File: src/rtl/regfile_wb_arbiter.sv
// Write-back arbiter and load scoreboard.
// Merges ALU and LSU write-back requests onto the register file, PC and CPSR
// write ports through a one-cycle registered output stage. It tracks
// destinations of outstanding loads and flags read-after-write hazards to issue.
module regfile_wb_arbiter #(
   parameter int unsigned WORD_SIZE  = 32,
   parameter int unsigned NUM_REGS   = 16,
   parameter int unsigned ADDR_WIDTH = 4
) (
   input  logic                  clk,
   input  logic                  reset,
   // ALU write-back request
   input  logic                  alu_valid,
   output logic                  alu_ready,
   input  logic [ADDR_WIDTH-1:0] alu_rd,
   input  logic [WORD_SIZE-1:0]  alu_data,
   input  logic                  alu_cpsr_we,
   input  logic [WORD_SIZE-1:0]  alu_cpsr,
   // LSU load write-back request
   input  logic                  lsu_valid,
   output logic                  lsu_ready,
   input  logic [ADDR_WIDTH-1:0] lsu_rd,
   input  logic [WORD_SIZE-1:0]  lsu_data,
   // Issue stage: load issue and hazard check
   input  logic                  issue_load,
   input  logic [ADDR_WIDTH-1:0] issue_rd,
   input  logic [ADDR_WIDTH-1:0] chk_rn,
   input  logic [ADDR_WIDTH-1:0] chk_rm,
   input  logic [ADDR_WIDTH-1:0] chk_rs,
   input  logic                  chk_rn_en,
   input  logic                  chk_rm_en,
   input  logic                  chk_rs_en,
   output logic                  hazard,
   // Register file write ports
   output logic                  rd_we,
   output logic [ADDR_WIDTH-1:0] write_rd,
   output logic [WORD_SIZE-1:0]  rd_in,
   output logic                  pc_we,
   output logic [WORD_SIZE-1:0]  pc_in,
   output logic                  cpsr_we,
   output logic [WORD_SIZE-1:0]  cpsr_in
);

   localparam logic [ADDR_WIDTH-1:0] PcIdx = ADDR_WIDTH'(NUM_REGS - 1);

   logic [NUM_REGS-1:0]   busy_q, busy_d;
   logic                  prio_q, prio_d;     // 0: ALU wins a tie, 1: LSU wins a tie
   logic                  rd_we_q, rd_we_d;
   logic [ADDR_WIDTH-1:0] write_rd_q, write_rd_d;
   logic [WORD_SIZE-1:0]  rd_in_q, rd_in_d;
   logic                  pc_we_q, pc_we_d;
   logic [WORD_SIZE-1:0]  pc_in_q, pc_in_d;
   logic                  cpsr_we_q, cpsr_we_d;
   logic [WORD_SIZE-1:0]  cpsr_in_q, cpsr_in_d;

   logic                  alu_elig, lsu_elig;
   logic                  grant_alu, grant_lsu;
   logic [ADDR_WIDTH-1:0] sel_rd;
   logic [WORD_SIZE-1:0]  sel_data;

   // Source is unsafe to read while its load is pending or its write has not yet committed.
   function automatic logic src_hit(input logic [ADDR_WIDTH-1:0] r);
      return busy_q[r] || (rd_we_q && (write_rd_q == r)) || (pc_we_q && (r == PcIdx));
   endfunction

   // Eligibility, round-robin grant on contention, and priority update.
   always_comb begin
      // An ALU write to a register with a pending load waits so the load cannot overwrite it.
      alu_elig  = alu_valid && !busy_q[alu_rd];
      lsu_elig  = lsu_valid;
      grant_alu = !reset && alu_elig && (!lsu_elig || !prio_q);
      grant_lsu = !reset && lsu_elig && (!alu_elig || prio_q);
      prio_d    = (alu_elig && lsu_elig) ? ~prio_q : prio_q;
   end

   assign alu_ready = grant_alu;
   assign lsu_ready = grant_lsu;

   // Next state of the output stage and the load scoreboard.
   always_comb begin
      sel_rd     = grant_alu ? alu_rd : lsu_rd;
      sel_data   = grant_alu ? alu_data : lsu_data;
      rd_we_d    = 1'b0;
      pc_we_d    = 1'b0;
      cpsr_we_d  = 1'b0;
      write_rd_d = write_rd_q;
      rd_in_d    = rd_in_q;
      pc_in_d    = pc_in_q;
      cpsr_in_d  = cpsr_in_q;
      if (grant_alu || grant_lsu) begin
         if (sel_rd == PcIdx) begin
            pc_we_d = 1'b1;
            pc_in_d = sel_data;
         end else begin
            rd_we_d    = 1'b1;
            write_rd_d = sel_rd;
            rd_in_d    = sel_data;
         end
      end
      if (grant_alu && alu_cpsr_we) begin
         cpsr_we_d = 1'b1;
         cpsr_in_d = alu_cpsr;
      end
      busy_d = busy_q;
      if (grant_lsu) busy_d[lsu_rd] = 1'b0;
      // Set is applied last so a new load to the same register wins over the clear.
      if (issue_load) busy_d[issue_rd] = 1'b1;
   end

   // Hazard: any enabled source register is pending or in its commit window.
   always_comb begin
      hazard = (chk_rn_en && src_hit(chk_rn)) ||
               (chk_rm_en && src_hit(chk_rm)) ||
               (chk_rs_en && src_hit(chk_rs));
   end

   // State registers with asynchronous active-high reset.
   always_ff @(posedge clk or posedge reset) begin
      if (reset) begin
         busy_q     <= '0;
         prio_q     <= 1'b0;
         rd_we_q    <= 1'b0;
         write_rd_q <= '0;
         rd_in_q    <= '0;
         pc_we_q    <= 1'b0;
         pc_in_q    <= '0;
         cpsr_we_q  <= 1'b0;
         cpsr_in_q  <= '0;
      end else begin
         busy_q     <= busy_d;
         prio_q     <= prio_d;
         rd_we_q    <= rd_we_d;
         write_rd_q <= write_rd_d;
         rd_in_q    <= rd_in_d;
         pc_we_q    <= pc_we_d;
         pc_in_q    <= pc_in_d;
         cpsr_we_q  <= cpsr_we_d;
         cpsr_in_q  <= cpsr_in_d;
      end
   end

   assign rd_we    = rd_we_q;
   assign write_rd = write_rd_q;
   assign rd_in    = rd_in_q;
   assign pc_we    = pc_we_q;
   assign pc_in    = pc_in_q;
   assign cpsr_we  = cpsr_we_q;
   assign cpsr_in  = cpsr_in_q;

endmodule

File: config.mk
export PLATFORM = ihp-sg13g2
export DESIGN_NAME = regfile_wb_arbiter
export DESIGN_NICKNAME = d
export VERILOG_FILES = /design/src/rtl/regfile_wb_arbiter.sv
export SDC_FILE = /design/constraint.sdc
export NUM_CORES = 1
export LEC_CHECK = 0
export BUFFER_PORTS_ARGS = -buffer_cell sg13g2_buf_2
export CORE_UTILIZATION = 45
export CTS_CLUSTER_SIZE = 7
export DETAILED_ROUTE_END_ITERATION = 12
export MAX_ROUTING_LAYER = Metal4
export PLACE_DENSITY = 0.79
export SKIP_LAST_GASP = 1
export SLEW_MARGIN = 20
export SYNTH_ARGS = -nofsm -noshare
export SYNTH_HDL_FRONTEND = slang
export SYNTH_SLANG_ARGS = --single-unit
File: constraint.sdc
create_clock -name clk -period 9.44 [get_ports clk]
set_input_delay 1.416 -clock clk [delete_from_list [all_inputs] [get_ports clk]]
set_output_delay 1.416 -clock clk [all_outputs]
set_load 0.01 [all_outputs]
==> qor.txt, run 1 <==
Synthesized area per cell -> 23.7 um^2
Latest clock arrival within the worst-skew pair -> 0.37 ns
Antenna diode instance count -> 0
Slew of the pin with the lowest slew margin -> 0.399 ns
Die Outline Area -> 36,000 um^2
Netlist Area Pre-Place -> 10,800 um^2
Fin util -> 61.4%
Wire length after detailed routing -> 25,900 um
Worst Clk Skew -> 0.00897 ns
Global-route wire length before repair -> 38,700 um
Num tapcells -> 0
CTS Root Cell -> sg13g2_buf_8
Via Count -> 4,707
PostCTS Resize Cnt -> 0
Overall die width -> 190 um
Mapped Cells -> 455
Gr usage total -> 13.3%
Dominant register cell in the synthesized netlist -> sg13g2_dfrbpq_1
Req. time, crit path -> 8.02 ns
Number of buffers inserted for hold repair after clock tree synthesis -> 0
MaxCap Viol Count -> 0
Endpoint type of the worst setup path -> primary output
FF+latch count, synth -> 120
Cells taking the most area after synthesis -> sg13g2_dfrbpq_1 (55%), sg13g2_mux2_1 (22%), sg13g2_mux4_1 (5.3%)
Via density per instance -> 6.18
Final clock period utilization by the worst path -> 41.4%
GRT overflow -> 0
Area Overhead vs Synth -> 32.7%
RSZ-0062 raised after global routing -> false
Final number of max-transition violations -> 0
Post-synth cell types -> 29
WS Path Type -> in2out
# clock sinks -> 120
Via count of the first global-routing pass -> 5,092
Top post-synthesis cells by count -> sg13g2_mux2_1 (133), sg13g2_dfrbpq_1 (120), sg13g2_inv_1 (31)
Max Fanout on Critical Path -> 8
Number of buffers inserted during clock tree synthesis -> 49
I/O pin total -> 235
Std-Cell Core Area -> 23,300 um^2
Crit path time final -> 3.91 ns
Number of antenna violations at the first check in global routing -> 0
Outcome -> finished, violations left
Number of failing setup endpoints in the final timing report -> 0
Largest net degree at the start of global routing -> 17
Peak supply drop -> 1.45 mV
Number of violations reported at the end of detailed-routing iteration 0 -> 340
Number of buffers added for setup after CTS -> 0
Worst rel slew slack -> 84.1%
Max-fanout violation count -> 1
Power per unit of standard cell area -> 143 nW/um^2
Layout filler cell count -> 1,122
Wirelength per Cell -> 34.0 um
Arrival time reported for the critical path endpoint -> 2.49 ns
Share of Yosys cell area claimed by the top area cell type -> 54.5%
Clk pin slew, worst setup/hold paths -> 0.03 ns
Seq/Total Area, Yosys -> 54.5%
Fraction of layout cells with a size suffix above 1 -> 37.4%
CTS tree -> built
Initial Util -> 46.3%
DP Wirelength -> 20,600 um
Slack of the critical path -> 5.53 ns
Last weighted congestion value of the routability-driven placer -> 0.695
Smallest hold slack -> 0.309 ns
Post-layout nets -> 885
Number of standard-cell rows in the floorplan -> 40
Iteration count of the initial detailed-routing pass -> 5
Leak Pwr -> 690 nW
Post-synthesis net count -> 584
Dominant cell by count in the synthesized netlist -> sg13g2_mux2_1
Sort of element at the start of the critical path -> primary input
Count of nets left with antenna violations after detail routing -> 0
Violations in the final reports -> fanout limit
Number of levels the H-tree was split into -> 5
Setup Slack @ Placement -> 5.50 ns
Hold Crit Class -> reg2reg
Clock buffer depth -> 3
Timing-limited maximum frequency -> 256 MHz
Final Hold Fails -> 0
Synth warnings -> 1
Largest area contributor in the netlist -> sg13g2_dfrbpq_1
Floorplan die height -> 190 um
Aggregate negative setup slack -> 0 ns
Number of DRC violations after detailed routing -> 0
Input/output buffers -> 234
cells by family (layout without fill, tap and decap cells):
family	count (synthesis)	after routing	synth area share (%)
buf+inv	57	364	5.70
mux	148	148	27.7
simple gates	81	81	6.95
xor+xnor	13	13	1.75
flops	120	120	54.5
compound gates	36	36	3.40
path summary, 6_finish.rpt:
path,start,end,slack [ns],depth (start not counted)
worst min register to register,prio_q,prio_q,0.31,1
worst min-delay path,prio_q,prio_q,0.31,1
min in group asynchronous,reset,write_rd[0],1.35,2
worst max register to register,busy_q[1],pc_in[5],7.02,9
worst max-delay path,alu_rd[2],alu_ready,5.53,6
max in group asynchronous,reset,pc_in[8],6.84,7
cell type report:
class | count | area, um^2 | share of cell area (%)
Timing Repair Buffer | 276 | 2430 | 17.0
Clock buffer | 49 | 1500 | 10.5
Multi-Input combinational cell | 278 | 4290 | 30.0
Sequential cell | 120 | 5880 | 41.1
Inverter | 31 | 169 | 1.18
Clock inverter | 8 | 43.5 | 0.304
state kept, by name, indices dropped and copies added (netlist names):
signal	count
rd_we	1
cpsr_we	1
prio_q	1
pc_in	32
cpsr_in	32
pc_we	1
write_rd	4
busy_q	16
rd_in	32
placed cells by master, fill, tap and decap left out, drive strengths merged, types with 2 or more instances in the layout:
cell type  count
buf          325
mux2         133
dfrbpq       120
inv           39
o21ai         23
nand2         18
nor4          18
mux4          15
xor2          10
nor3           9
nand2b         9
or2            6
nor2b          6
nor2           5
a221oi         5
a21oi          5
nand3          4
xnor2          3
nand4          2
a22oi          2
and2           2
through the flow:
step	power, mW	instance area [um^2]	std cells
2_1_floorplan	1.16	10800	455
3_3_place_gp	1.34	12800	705
3_5_place_dp	1.35	12800	705
4_1_cts	2.06	14300	762
5_1_grt	2.13	14300	762
6_report	2.05	14300	762
per-layer routing:
layer	vias up	routed length, um	track usage, %	part of all wire [%]
Metal2	2233	14400	25.3	56
Metal1	2358	-	-	-
Metal3	116	10800	14.1	42
Metal4	0	716	0.0743	2.8
Metal5	-	0	-	0
worst max-delay path: stages:
cell and delay, ns:
sg13g2_buf_2 0.12, sg13g2_mux4_1 0.26, sg13g2_nand2_1 0.05, sg13g2_a21oi_2 0.08, sg13g2_nor4_2 0.37, sg13g2_buf_2 0.19
power by group:
group / internal [mW] / switching, mW / total (mW)
logic: 0.207 / 0.163 / 0.370
clock network: 0.504 / 0.199 / 0.703
registers: 0.908 / 0.0700 / 0.978
Note: power is estimated with default switching activity, not from simulation.
==> run 2: changes to the inputs <==
Settings changed: ABC_AREA from default to 1, PLACE_DENSITY 0.79 to 0.81.
Clock period 9.44 ns to 3.35 ns, I/O delays scaled along.
==> run 2 against run 1 <==
Effect of this change: the flow still finishes with violations (fanout limit); worst setup slack got worse by 4.5 ns; clock power grew to 2.8 times the previous value; clock-buffer cell count did not move; final cell count is 35% higher; die area grew 5.4%.
==> qor.txt, run 2 <==
Outcome -> finished, violations left (unchanged)
Violations in the final reports -> fanout limit (unchanged)
Count of nets left with antenna violations after detail routing -> 0 (unchanged)
Slack of the critical path -> 0.992 ns (was 5.53 ns)
MaxCap Viol Count -> 0 (unchanged)
PostCTS Resize Cnt -> 0 (unchanged)
Fraction of layout cells with a size suffix above 1 -> 28.6% (was 37.4%)
Cell area after placement -> 13,600 um^2 (was 12,800 um^2)
Latest clock arrival within the worst-skew pair -> 0.36 ns (was 0.37 ns)
CTS Root Cell -> sg13g2_buf_8 (unchanged)
Compound-Gate Fraction of Synth Area -> 5.69% (was 3.40%)
Timing-limited maximum frequency -> 424 MHz
Number of buffers inserted for hold repair after clock tree synthesis -> 0 (unchanged)
I/O pin total -> 235 (unchanged)
Max Fanout on Critical Path -> 8 (unchanged)
Synthesized area per cell -> 16.2 um^2 (was 23.7 um^2)
Leak Pwr -> 707 nW (was 690 nW)
Input/output buffers -> 234 (unchanged)
CP Buf/Inv Count -> 8 (was 2)
Hold Crit Class -> reg2reg (unchanged)
Number of levels the H-tree was split into -> 5 (unchanged)
Gate family responsible for the most delay along the worst path -> buffers and inverters (was simple AND/OR/NAND/NOR gates)
Overall die width -> 195 um (was 190 um)
Post-synth cell types -> 27 (was 29)
Std-Cell Core Area -> 24,700 um^2 (was 23,300 um^2)
RSZ-0062 raised after global routing -> false (unchanged)
Antenna diode instance count -> 0 (unchanged)
Top library cells by usage in the layout, fill and taps aside -> sg13g2_buf_2 (236), sg13g2_nand2_1 (210), sg13g2_dfrbpq_1 (120) (was sg13g2_buf_2 (234), sg13g2_mux2_1 (133), sg13g2_dfrbpq_1 (120))
Delay of the slowest critical-path stage -> 0.20 ns (was 0.37 ns)
Number of buffers added for setup after CTS -> 0 (unchanged)
Max-fanout violation count -> 1 (unchanged)
Number of failing setup endpoints in the final timing report -> 0 (unchanged)
Slowest stage cell on the critical path -> sg13g2_buf_1 (was sg13g2_nor4_2)
Iteration count of the initial detailed-routing pass -> 4 (was 5)
Arrival time reported for the critical path endpoint -> 2.59 ns (was 2.49 ns)
Combinational family with the most area after synthesis -> simple AND/OR/NAND/NOR gates (was multiplexers)
Gr usage total -> 13.6% (was 13.3%)
Seq/Total Area, Yosys -> 51.1% (was 54.5%)
Aggregate negative setup slack -> 0 ns (unchanged)
Largest net degree at the start of global routing -> 17 (unchanged)
Via count of the first global-routing pass -> 6,241 (was 5,092)
Clock buffer depth -> 3 (unchanged)
Top post-synthesis cells by count -> sg13g2_nand2_1 (210), sg13g2_dfrbpq_1 (120), sg13g2_nand3_1 (94) (was sg13g2_mux2_1 (133), sg13g2_dfrbpq_1 (120), sg13g2_inv_1 (31))
Largest area contributor in the netlist -> sg13g2_dfrbpq_1 (unchanged)
WS Path Type -> in2reg (was in2out)
Portion of netlist area occupied by mux cells -> 10.1% (was 27.7%)
Floorplan die height -> 195 um (was 190 um)
# clock sinks -> 120 (unchanged)
CTS tree -> built (unchanged)
Last weighted congestion value of the routability-driven placer -> 0.752 (was 0.695)
Number of standard-cell rows in the floorplan -> 41 (was 40)
Number of antenna violations at the first check in global routing -> 0 (unchanged)
Cells taking the most area after synthesis -> sg13g2_dfrbpq_1 (51%), sg13g2_nand2_1 (13%), sg13g2_mux2_1 (10%) (was sg13g2_dfrbpq_1 (55%), sg13g2_mux2_1 (22%), sg13g2_mux4_1 (5.3%))
Final Hold Fails -> 0 (unchanged)
Area Overhead vs Synth -> 32.0% (was 32.7%)
Dominant register cell in the synthesized netlist -> sg13g2_dfrbpq_1 (unchanged)
Worst rel slew slack -> 89.2% (was 84.1%)
Sort of element at the start of the critical path -> primary input (unchanged)
Slew of the pin with the lowest slew margin -> 0.270 ns (was 0.399 ns)
Via density per instance -> 5.76 (was 6.18)
Wire length after detailed routing -> 28,200 um (was 25,900 um)
Peak supply drop -> 7.26 mV (was 1.45 mV)
Netlist Area Pre-Place -> 11,500 um^2 (was 10,800 um^2)
Initial Util -> 46.6% (was 46.3%)
Dominant cell by count in the synthesized netlist -> sg13g2_nand2_1 (was sg13g2_mux2_1)
Wirelength per Cell -> 27.4 um (was 34.0 um)
Final number of max-transition violations -> 0 (unchanged)
Cell-by-cell trace of the critical path -> buf_2 > buf_1 > inv_4 > nand2_1 > nand2_1 > nand2_1 > nand3_1 > nand2_1 > nor2b_2 > nor2b_2 > nand3_1 > buf_1 > nand2_1 > buf_1 > buf_1 > buf_1 > buf_1 > nand3_1 > nand2_1 (was buf_2 > mux4_1 > nand2_1 > a21oi_2 > nor4_2 > buf_2)
Fin util -> 61.5% (was 61.4%)
DP Wirelength -> 22,800 um (was 20,600 um)
Final clock period utilization by the worst path -> 70.4%
Xor and xnor fraction of the mapped netlist area -> 1.14% (was 1.75%)
Endpoint type of the worst setup path -> flip-flop (was primary output)
Mapped Cells -> 709 (was 455)
Most common library cell in the layout ignoring fill and taps -> sg13g2_buf_2 (unchanged)
Req. time, crit path -> 3.59 ns (was 8.02 ns)
FF+latch count, synth -> 120 (unchanged)
Number of buffers inserted during clock tree synthesis -> 49 (unchanged)
Worst Clk Skew -> 0.00897 ns (about the same)
Crit path time final -> 2.36 ns
Smallest hold slack -> 0.284 ns (was 0.309 ns)
GRT overflow -> 0 (unchanged)
Post-layout nets -> 1,152 (was 885)
Post-synthesis net count -> 838 (was 584)
Global-route wire length before repair -> 43,100 um (was 38,700 um)
Number of violations reported at the end of detailed-routing iteration 0 -> 307 (was 340)
Num tapcells -> 0 (unchanged)
Post-synthesis simple-gate area fraction -> 25.4% (was 6.95%)
Clk pin slew, worst setup/hold paths -> 0.02 ns (was 0.03 ns)
Power per unit of standard cell area -> 380 nW/um^2 (was 143 nW/um^2)
Die Outline Area -> 38,000 um^2 (was 36,000 um^2)
Setup Slack @ Placement -> 0.695 ns (was 5.50 ns)
Layout filler cell count -> 1,297 (was 1,122)
Synth warnings -> 1 (unchanged)
Final design instance area without fill -> 15,200 um^2 (was 14,300 um^2)
Share of Yosys cell area claimed by the top area cell type -> 51.1% (was 54.5%)
Number of DRC violations after detailed routing -> 0 (unchanged)
Via Count -> 5,930 (was 4,707)
run 2: changes by cell type in the layout (fill, tap and decap cells not counted), moves of 10 or more:
cell            change
sg13g2_nand2_1    +192
sg13g2_nand3_1     +90
sg13g2_mux2_1      -69
sg13g2_buf_1       +27
sg13g2_a21oi_1     +20
sg13g2_nor4_1      -17
sg13g2_o21ai_1     +16
sg13g2_mux4_1      -15
sg13g2_nor3_1      +12
sg13g2_inv_1       +11
sg13g2_nand4_1     +10
run 2: report_power, final:
| group | internal, mW | switching [mW] |
|---|---|---|
| Sequential | 2.57 | 0.178 |
| Combinational | 0.500 | 0.554 |
| Clock | 1.42 | 0.553 |
| Total | 4.49 | 1.29 |
run 2: logic make-up after synthesis:
kind of cell / count (synthesis)
AOI/OAI and AO/OA: 70
xor gates and xnor gates: 9
buffers and inverters: 86
DFF: 120
muxes: 64
and+or+nand+nor: 360
run 2: tightest hold or removal path, stage by stage (launching register included):
cell             delay (ns)
sg13g2_dfrbpq_1        0.17
sg13g2_nand2_1         0.04
sg13g2_nand2_1         0.04
run 2: path summary, 6_finish.rpt:
check                                 from  slack (ns)  cells past startpoint          end
worst max-delay path             alu_rd[2]        0.99                     19    rd_in[24]
worst min-delay path              pc_in[0]        0.28                      2     pc_in[0]
worst max register to register  busy_q[13]        1.18                     15    rd_in[24]
worst min register to register    pc_in[0]        0.28                      2     pc_in[0]
max in group asynchronous            reset        2.04                      5  cpsr_in[16]
min in group asynchronous            reset        0.58                      2     rd_in[2]
run 2: area by class of cell:
class,instances,area [um^2],area share (%)
Sequential cell,120,5880,38.7
Multi-Input combinational cell,503,4870,32.1
Timing Repair Buffer,305,2640,17.4
Clock buffer,49,1500,9.91
Inverter,44,247,1.63
Clock inverter,8,43.5,0.287
run 2: metrics by stage:
| stage | power, mW | instances |
|---|---|---|
| floorplan | 3.27 | 709 |
| global placement | 3.79 | 972 |
| detailed placement | 3.82 | 972 |
| CTS | 5.80 | 1029 |
| global route | 6.00 | 1029 |
| finish | 5.77 | 1029 |
run 2: metal layers:
metal | global-route usage (%) | wire length [um]
Metal4 | 0.278 | 699
Metal5 | - | 0
Metal3 | 16.1 | 13000
Metal2 | 23.7 | 14500
==> run 3: changes to the inputs <==
Clock period 3.35 ns to 2.12 ns, I/O delays scaled along.
==> run 3 against run 2 <==
Effect of this change: the flow still finishes with violations (fanout limit); final cell count grew 1.3%; largest cell class unchanged; critical path type is now reg2out; die area is the same; critical path depth shrank 6; flip-flop and latch count is the same; worst hold slack lost 0.13 ns.
==> qor.txt, run 3 (synthesized netlist as in run 2, its figures left out) <==
Outcome -> finished, violations left (unchanged)
Violations in the final reports -> fanout limit (unchanged)
Wire length on Metal4 -> 871 um (was 699 um)
I/O pin total -> 235 (unchanged)
Via density per instance -> 5.73 (was 5.76)
RSZ-0062 raised after global routing -> false (unchanged)
Endpoint type of the worst setup path -> primary output (was flip-flop)
Worst Hold Path Cells -> 2 (unchanged)
Number of DRC violations after detailed routing -> 0 (unchanged)
WS Path Type -> reg2out (was in2reg)
Peak supply drop -> 12.4 mV (was 7.26 mV)
PostCTS Resize Cnt -> 0 (unchanged)
Wire length after detailed routing -> 28,000 um (was 28,200 um)
Worst Min Path Start -> alu_cpsr[27] (was pc_in[0])
Most common library cell in the layout ignoring fill and taps -> sg13g2_buf_2 (unchanged)
Final Hold Fails -> 0 (unchanged)
Slew of the pin with the lowest slew margin -> 0.281 ns (was 0.270 ns)
Clk pin slew, worst setup/hold paths -> 0.02 ns (about the same)
CTS Root Cell -> sg13g2_buf_8 (unchanged)
Leak Pwr -> 703 nW (was 707 nW)
Number of buffers added for setup after CTS -> 0 (unchanged)
Top library cells by usage in the layout, fill and taps aside -> sg13g2_buf_2 (242), sg13g2_nand2_1 (210), sg13g2_dfrbpq_1 (119) (was sg13g2_buf_2 (236), sg13g2_nand2_1 (210), sg13g2_dfrbpq_1 (120))
Worst Clk Skew -> 0.00581 ns (was 0.00897 ns)
Hold Crit Class -> in2reg (was reg2reg)
Global-route wire length before repair -> 42,700 um (was 43,100 um)
Worst rel slew slack -> 88.8% (was 89.2%)
Number of buffers inserted for hold repair after clock tree synthesis -> 0 (unchanged)
Via count of the first global-routing pass -> 6,242 (was 6,241)
Layout filler cell count -> 1,265 (was 1,297)
Crit path time final -> 1.97 ns
GRT overflow -> 0 (unchanged)
# clock sinks -> 120 (unchanged)
Metal2 wire length -> 14,100 um (was 14,500 um)
Fin util -> 62.0% (was 61.5%)
Wire length on Metal3 -> 13,000 um (about the same)
Highest metal layer with signal wires -> Metal4 (unchanged)
Sort of element at the start of the critical path -> flip-flop (was primary input)
Final number of max-transition violations -> 0 (unchanged)
Wirelength per Cell -> 26.9 um (was 27.4 um)
Number of buffers inserted during clock tree synthesis -> 49 (unchanged)
Fraction of layout cells with a size suffix above 1 -> 29.5% (was 28.6%)
Via Count -> 5,973 (was 5,930)
Startpoint of the worst setup timing path -> busy_q[7] (was alu_rd[2])
Number of antenna violations at the first check in global routing -> 0 (unchanged)
Initial Util -> 46.6% (unchanged)
Count of nets left with antenna violations after detail routing -> 0 (unchanged)
Antenna diode instance count -> 0 (unchanged)
Die Outline Area -> 38,000 um^2 (unchanged)
Setup Slack @ Placement -> 0.00408 ns (was 0.695 ns)
Power per unit of standard cell area -> 597 nW/um^2 (was 380 nW/um^2)
Aggregate negative setup slack -> 0 ns (unchanged)
Area Overhead vs Synth -> 33.1% (was 32.0%)
Overall die width -> 195 um (unchanged)
Number of cells traversed by the worst register-to-register path -> 15 (unchanged)
Input/output buffers -> 234 (unchanged)
R2r startpoint -> busy_q[7] (was busy_q[13])
Final clock period utilization by the worst path -> 93.0%
Floorplan die height -> 195 um (unchanged)
Slack of the critical path -> 0.148 ns (was 0.992 ns)
Number of failing setup endpoints in the final timing report -> 0 (unchanged)
Number of violations reported at the end of detailed-routing iteration 0 -> 328 (was 307)
Number of standard-cell rows in the floorplan -> 41 (unchanged)
Latest clock arrival within the worst-skew pair -> 0.36 ns (about the same)
Req. time, crit path -> 1.80 ns (was 3.59 ns)
Post-layout nets -> 1,165 (was 1,152)
Max-fanout violation count -> 1 (unchanged)
Num tapcells -> 0 (unchanged)
CTS tree -> built (unchanged)
Largest net degree at the start of global routing -> 17 (unchanged)
Arrival time reported for the critical path endpoint -> 1.65 ns (was 2.59 ns)
Number of levels the H-tree was split into -> 5 (unchanged)
Gr usage total -> 13.4% (was 13.6%)
DP Wirelength -> 22,500 um (was 22,800 um)
Std-Cell Core Area -> 24,700 um^2 (unchanged)
Clock buffer depth -> 3 (unchanged)
MaxCap Viol Count -> 0 (unchanged)
Max Fanout on Critical Path -> 6 (was 8)
Timing-limited maximum frequency -> 507 MHz
Iteration count of the initial detailed-routing pass -> 5 (was 4)
Last weighted congestion value of the routability-driven placer -> 0.738 (was 0.752)
-- run 3: cell count changes in the layout (fill, tap and decap cells not counted) --
cell / before / now
sg13g2_buf_2: 236 / 242
sg13g2_dfrbpq_2: 0 / 1
sg13g2_dfrbpq_1: 120 / 119
sg13g2_inv_2: 1 / 6
sg13g2_inv_1: 50 / 45
sg13g2_buf_1: 69 / 75
sg13g2_buf_4: 0 / 1
-- run 3: power by group --
| part | total (mW) | switching [mW] | internal [mW] |
|---|---|---|---|
| clock | 3.13 | 0.883 | 2.24 |
| combinational | 1.67 | 0.873 | 0.798 |
| sequential | 4.35 | 0.286 | 4.06 |
| total | 9.14 | 2.04 | 7.10 |
-- run 3: critical path, stage by stage (launching register included) --
cell	delay, ns
sg13g2_dfrbpq_1	0.21
sg13g2_inv_1	0.08
sg13g2_a21oi_1	0.09
sg13g2_o21ai_1	0.06
sg13g2_nand3_1	0.05
sg13g2_nand3_1	0.11
sg13g2_buf_1	0.14
sg13g2_and2_1	0.11
sg13g2_nand2b_1	0.04
sg13g2_nand2_1	0.08
sg13g2_buf_2	0.12
sg13g2_buf_2	0.10
sg13g2_inv_1	0.04
sg13g2_buf_2	0.08
-- run 3: final cells by class --
type	count	area, um^2	area share [%]
Multi-Input combinational cell	503	4870	31.8
Timing Repair Buffer	318	2750	18.0
Clock buffer	49	1500	9.83
Clock inverter	8	43.5	0.284
Inverter	44	256	1.67
Sequential cell	120	5880	38.4
-- run 3: path summary, 6_finish.rpt --
check | to | slack [ns]
max | lsu_ready | 0.15
min | cpsr_in[27] | 0.16
max reg2reg | pc_in[22] | 0.23
min reg2reg | pc_in[16] | 0.28
max in group asynchronous | pc_in[3] | 1.20
min in group asynchronous | busy_q[15] | 0.29
-- run 3: through the flow --
step	area, um^2	std cells	hold WS (ns)	total power, mW
floorplan	11500	709	0.269	5.15
global placement	13700	985	0.275	6.00
detailed placement	13700	985	0.277	6.04
CTS	15300	1042	0.135	9.19
global route	15300	1042	0.127	9.51
finish	15300	1042	0.157	9.14
-- run 3: per-layer routing --
layer,vias to the layer above,global-route usage [%]
Metal5,-,-
Metal4,0,0.0348
Metal3,171,16.1
Metal2,2665,23.4
Metal1,3137,-
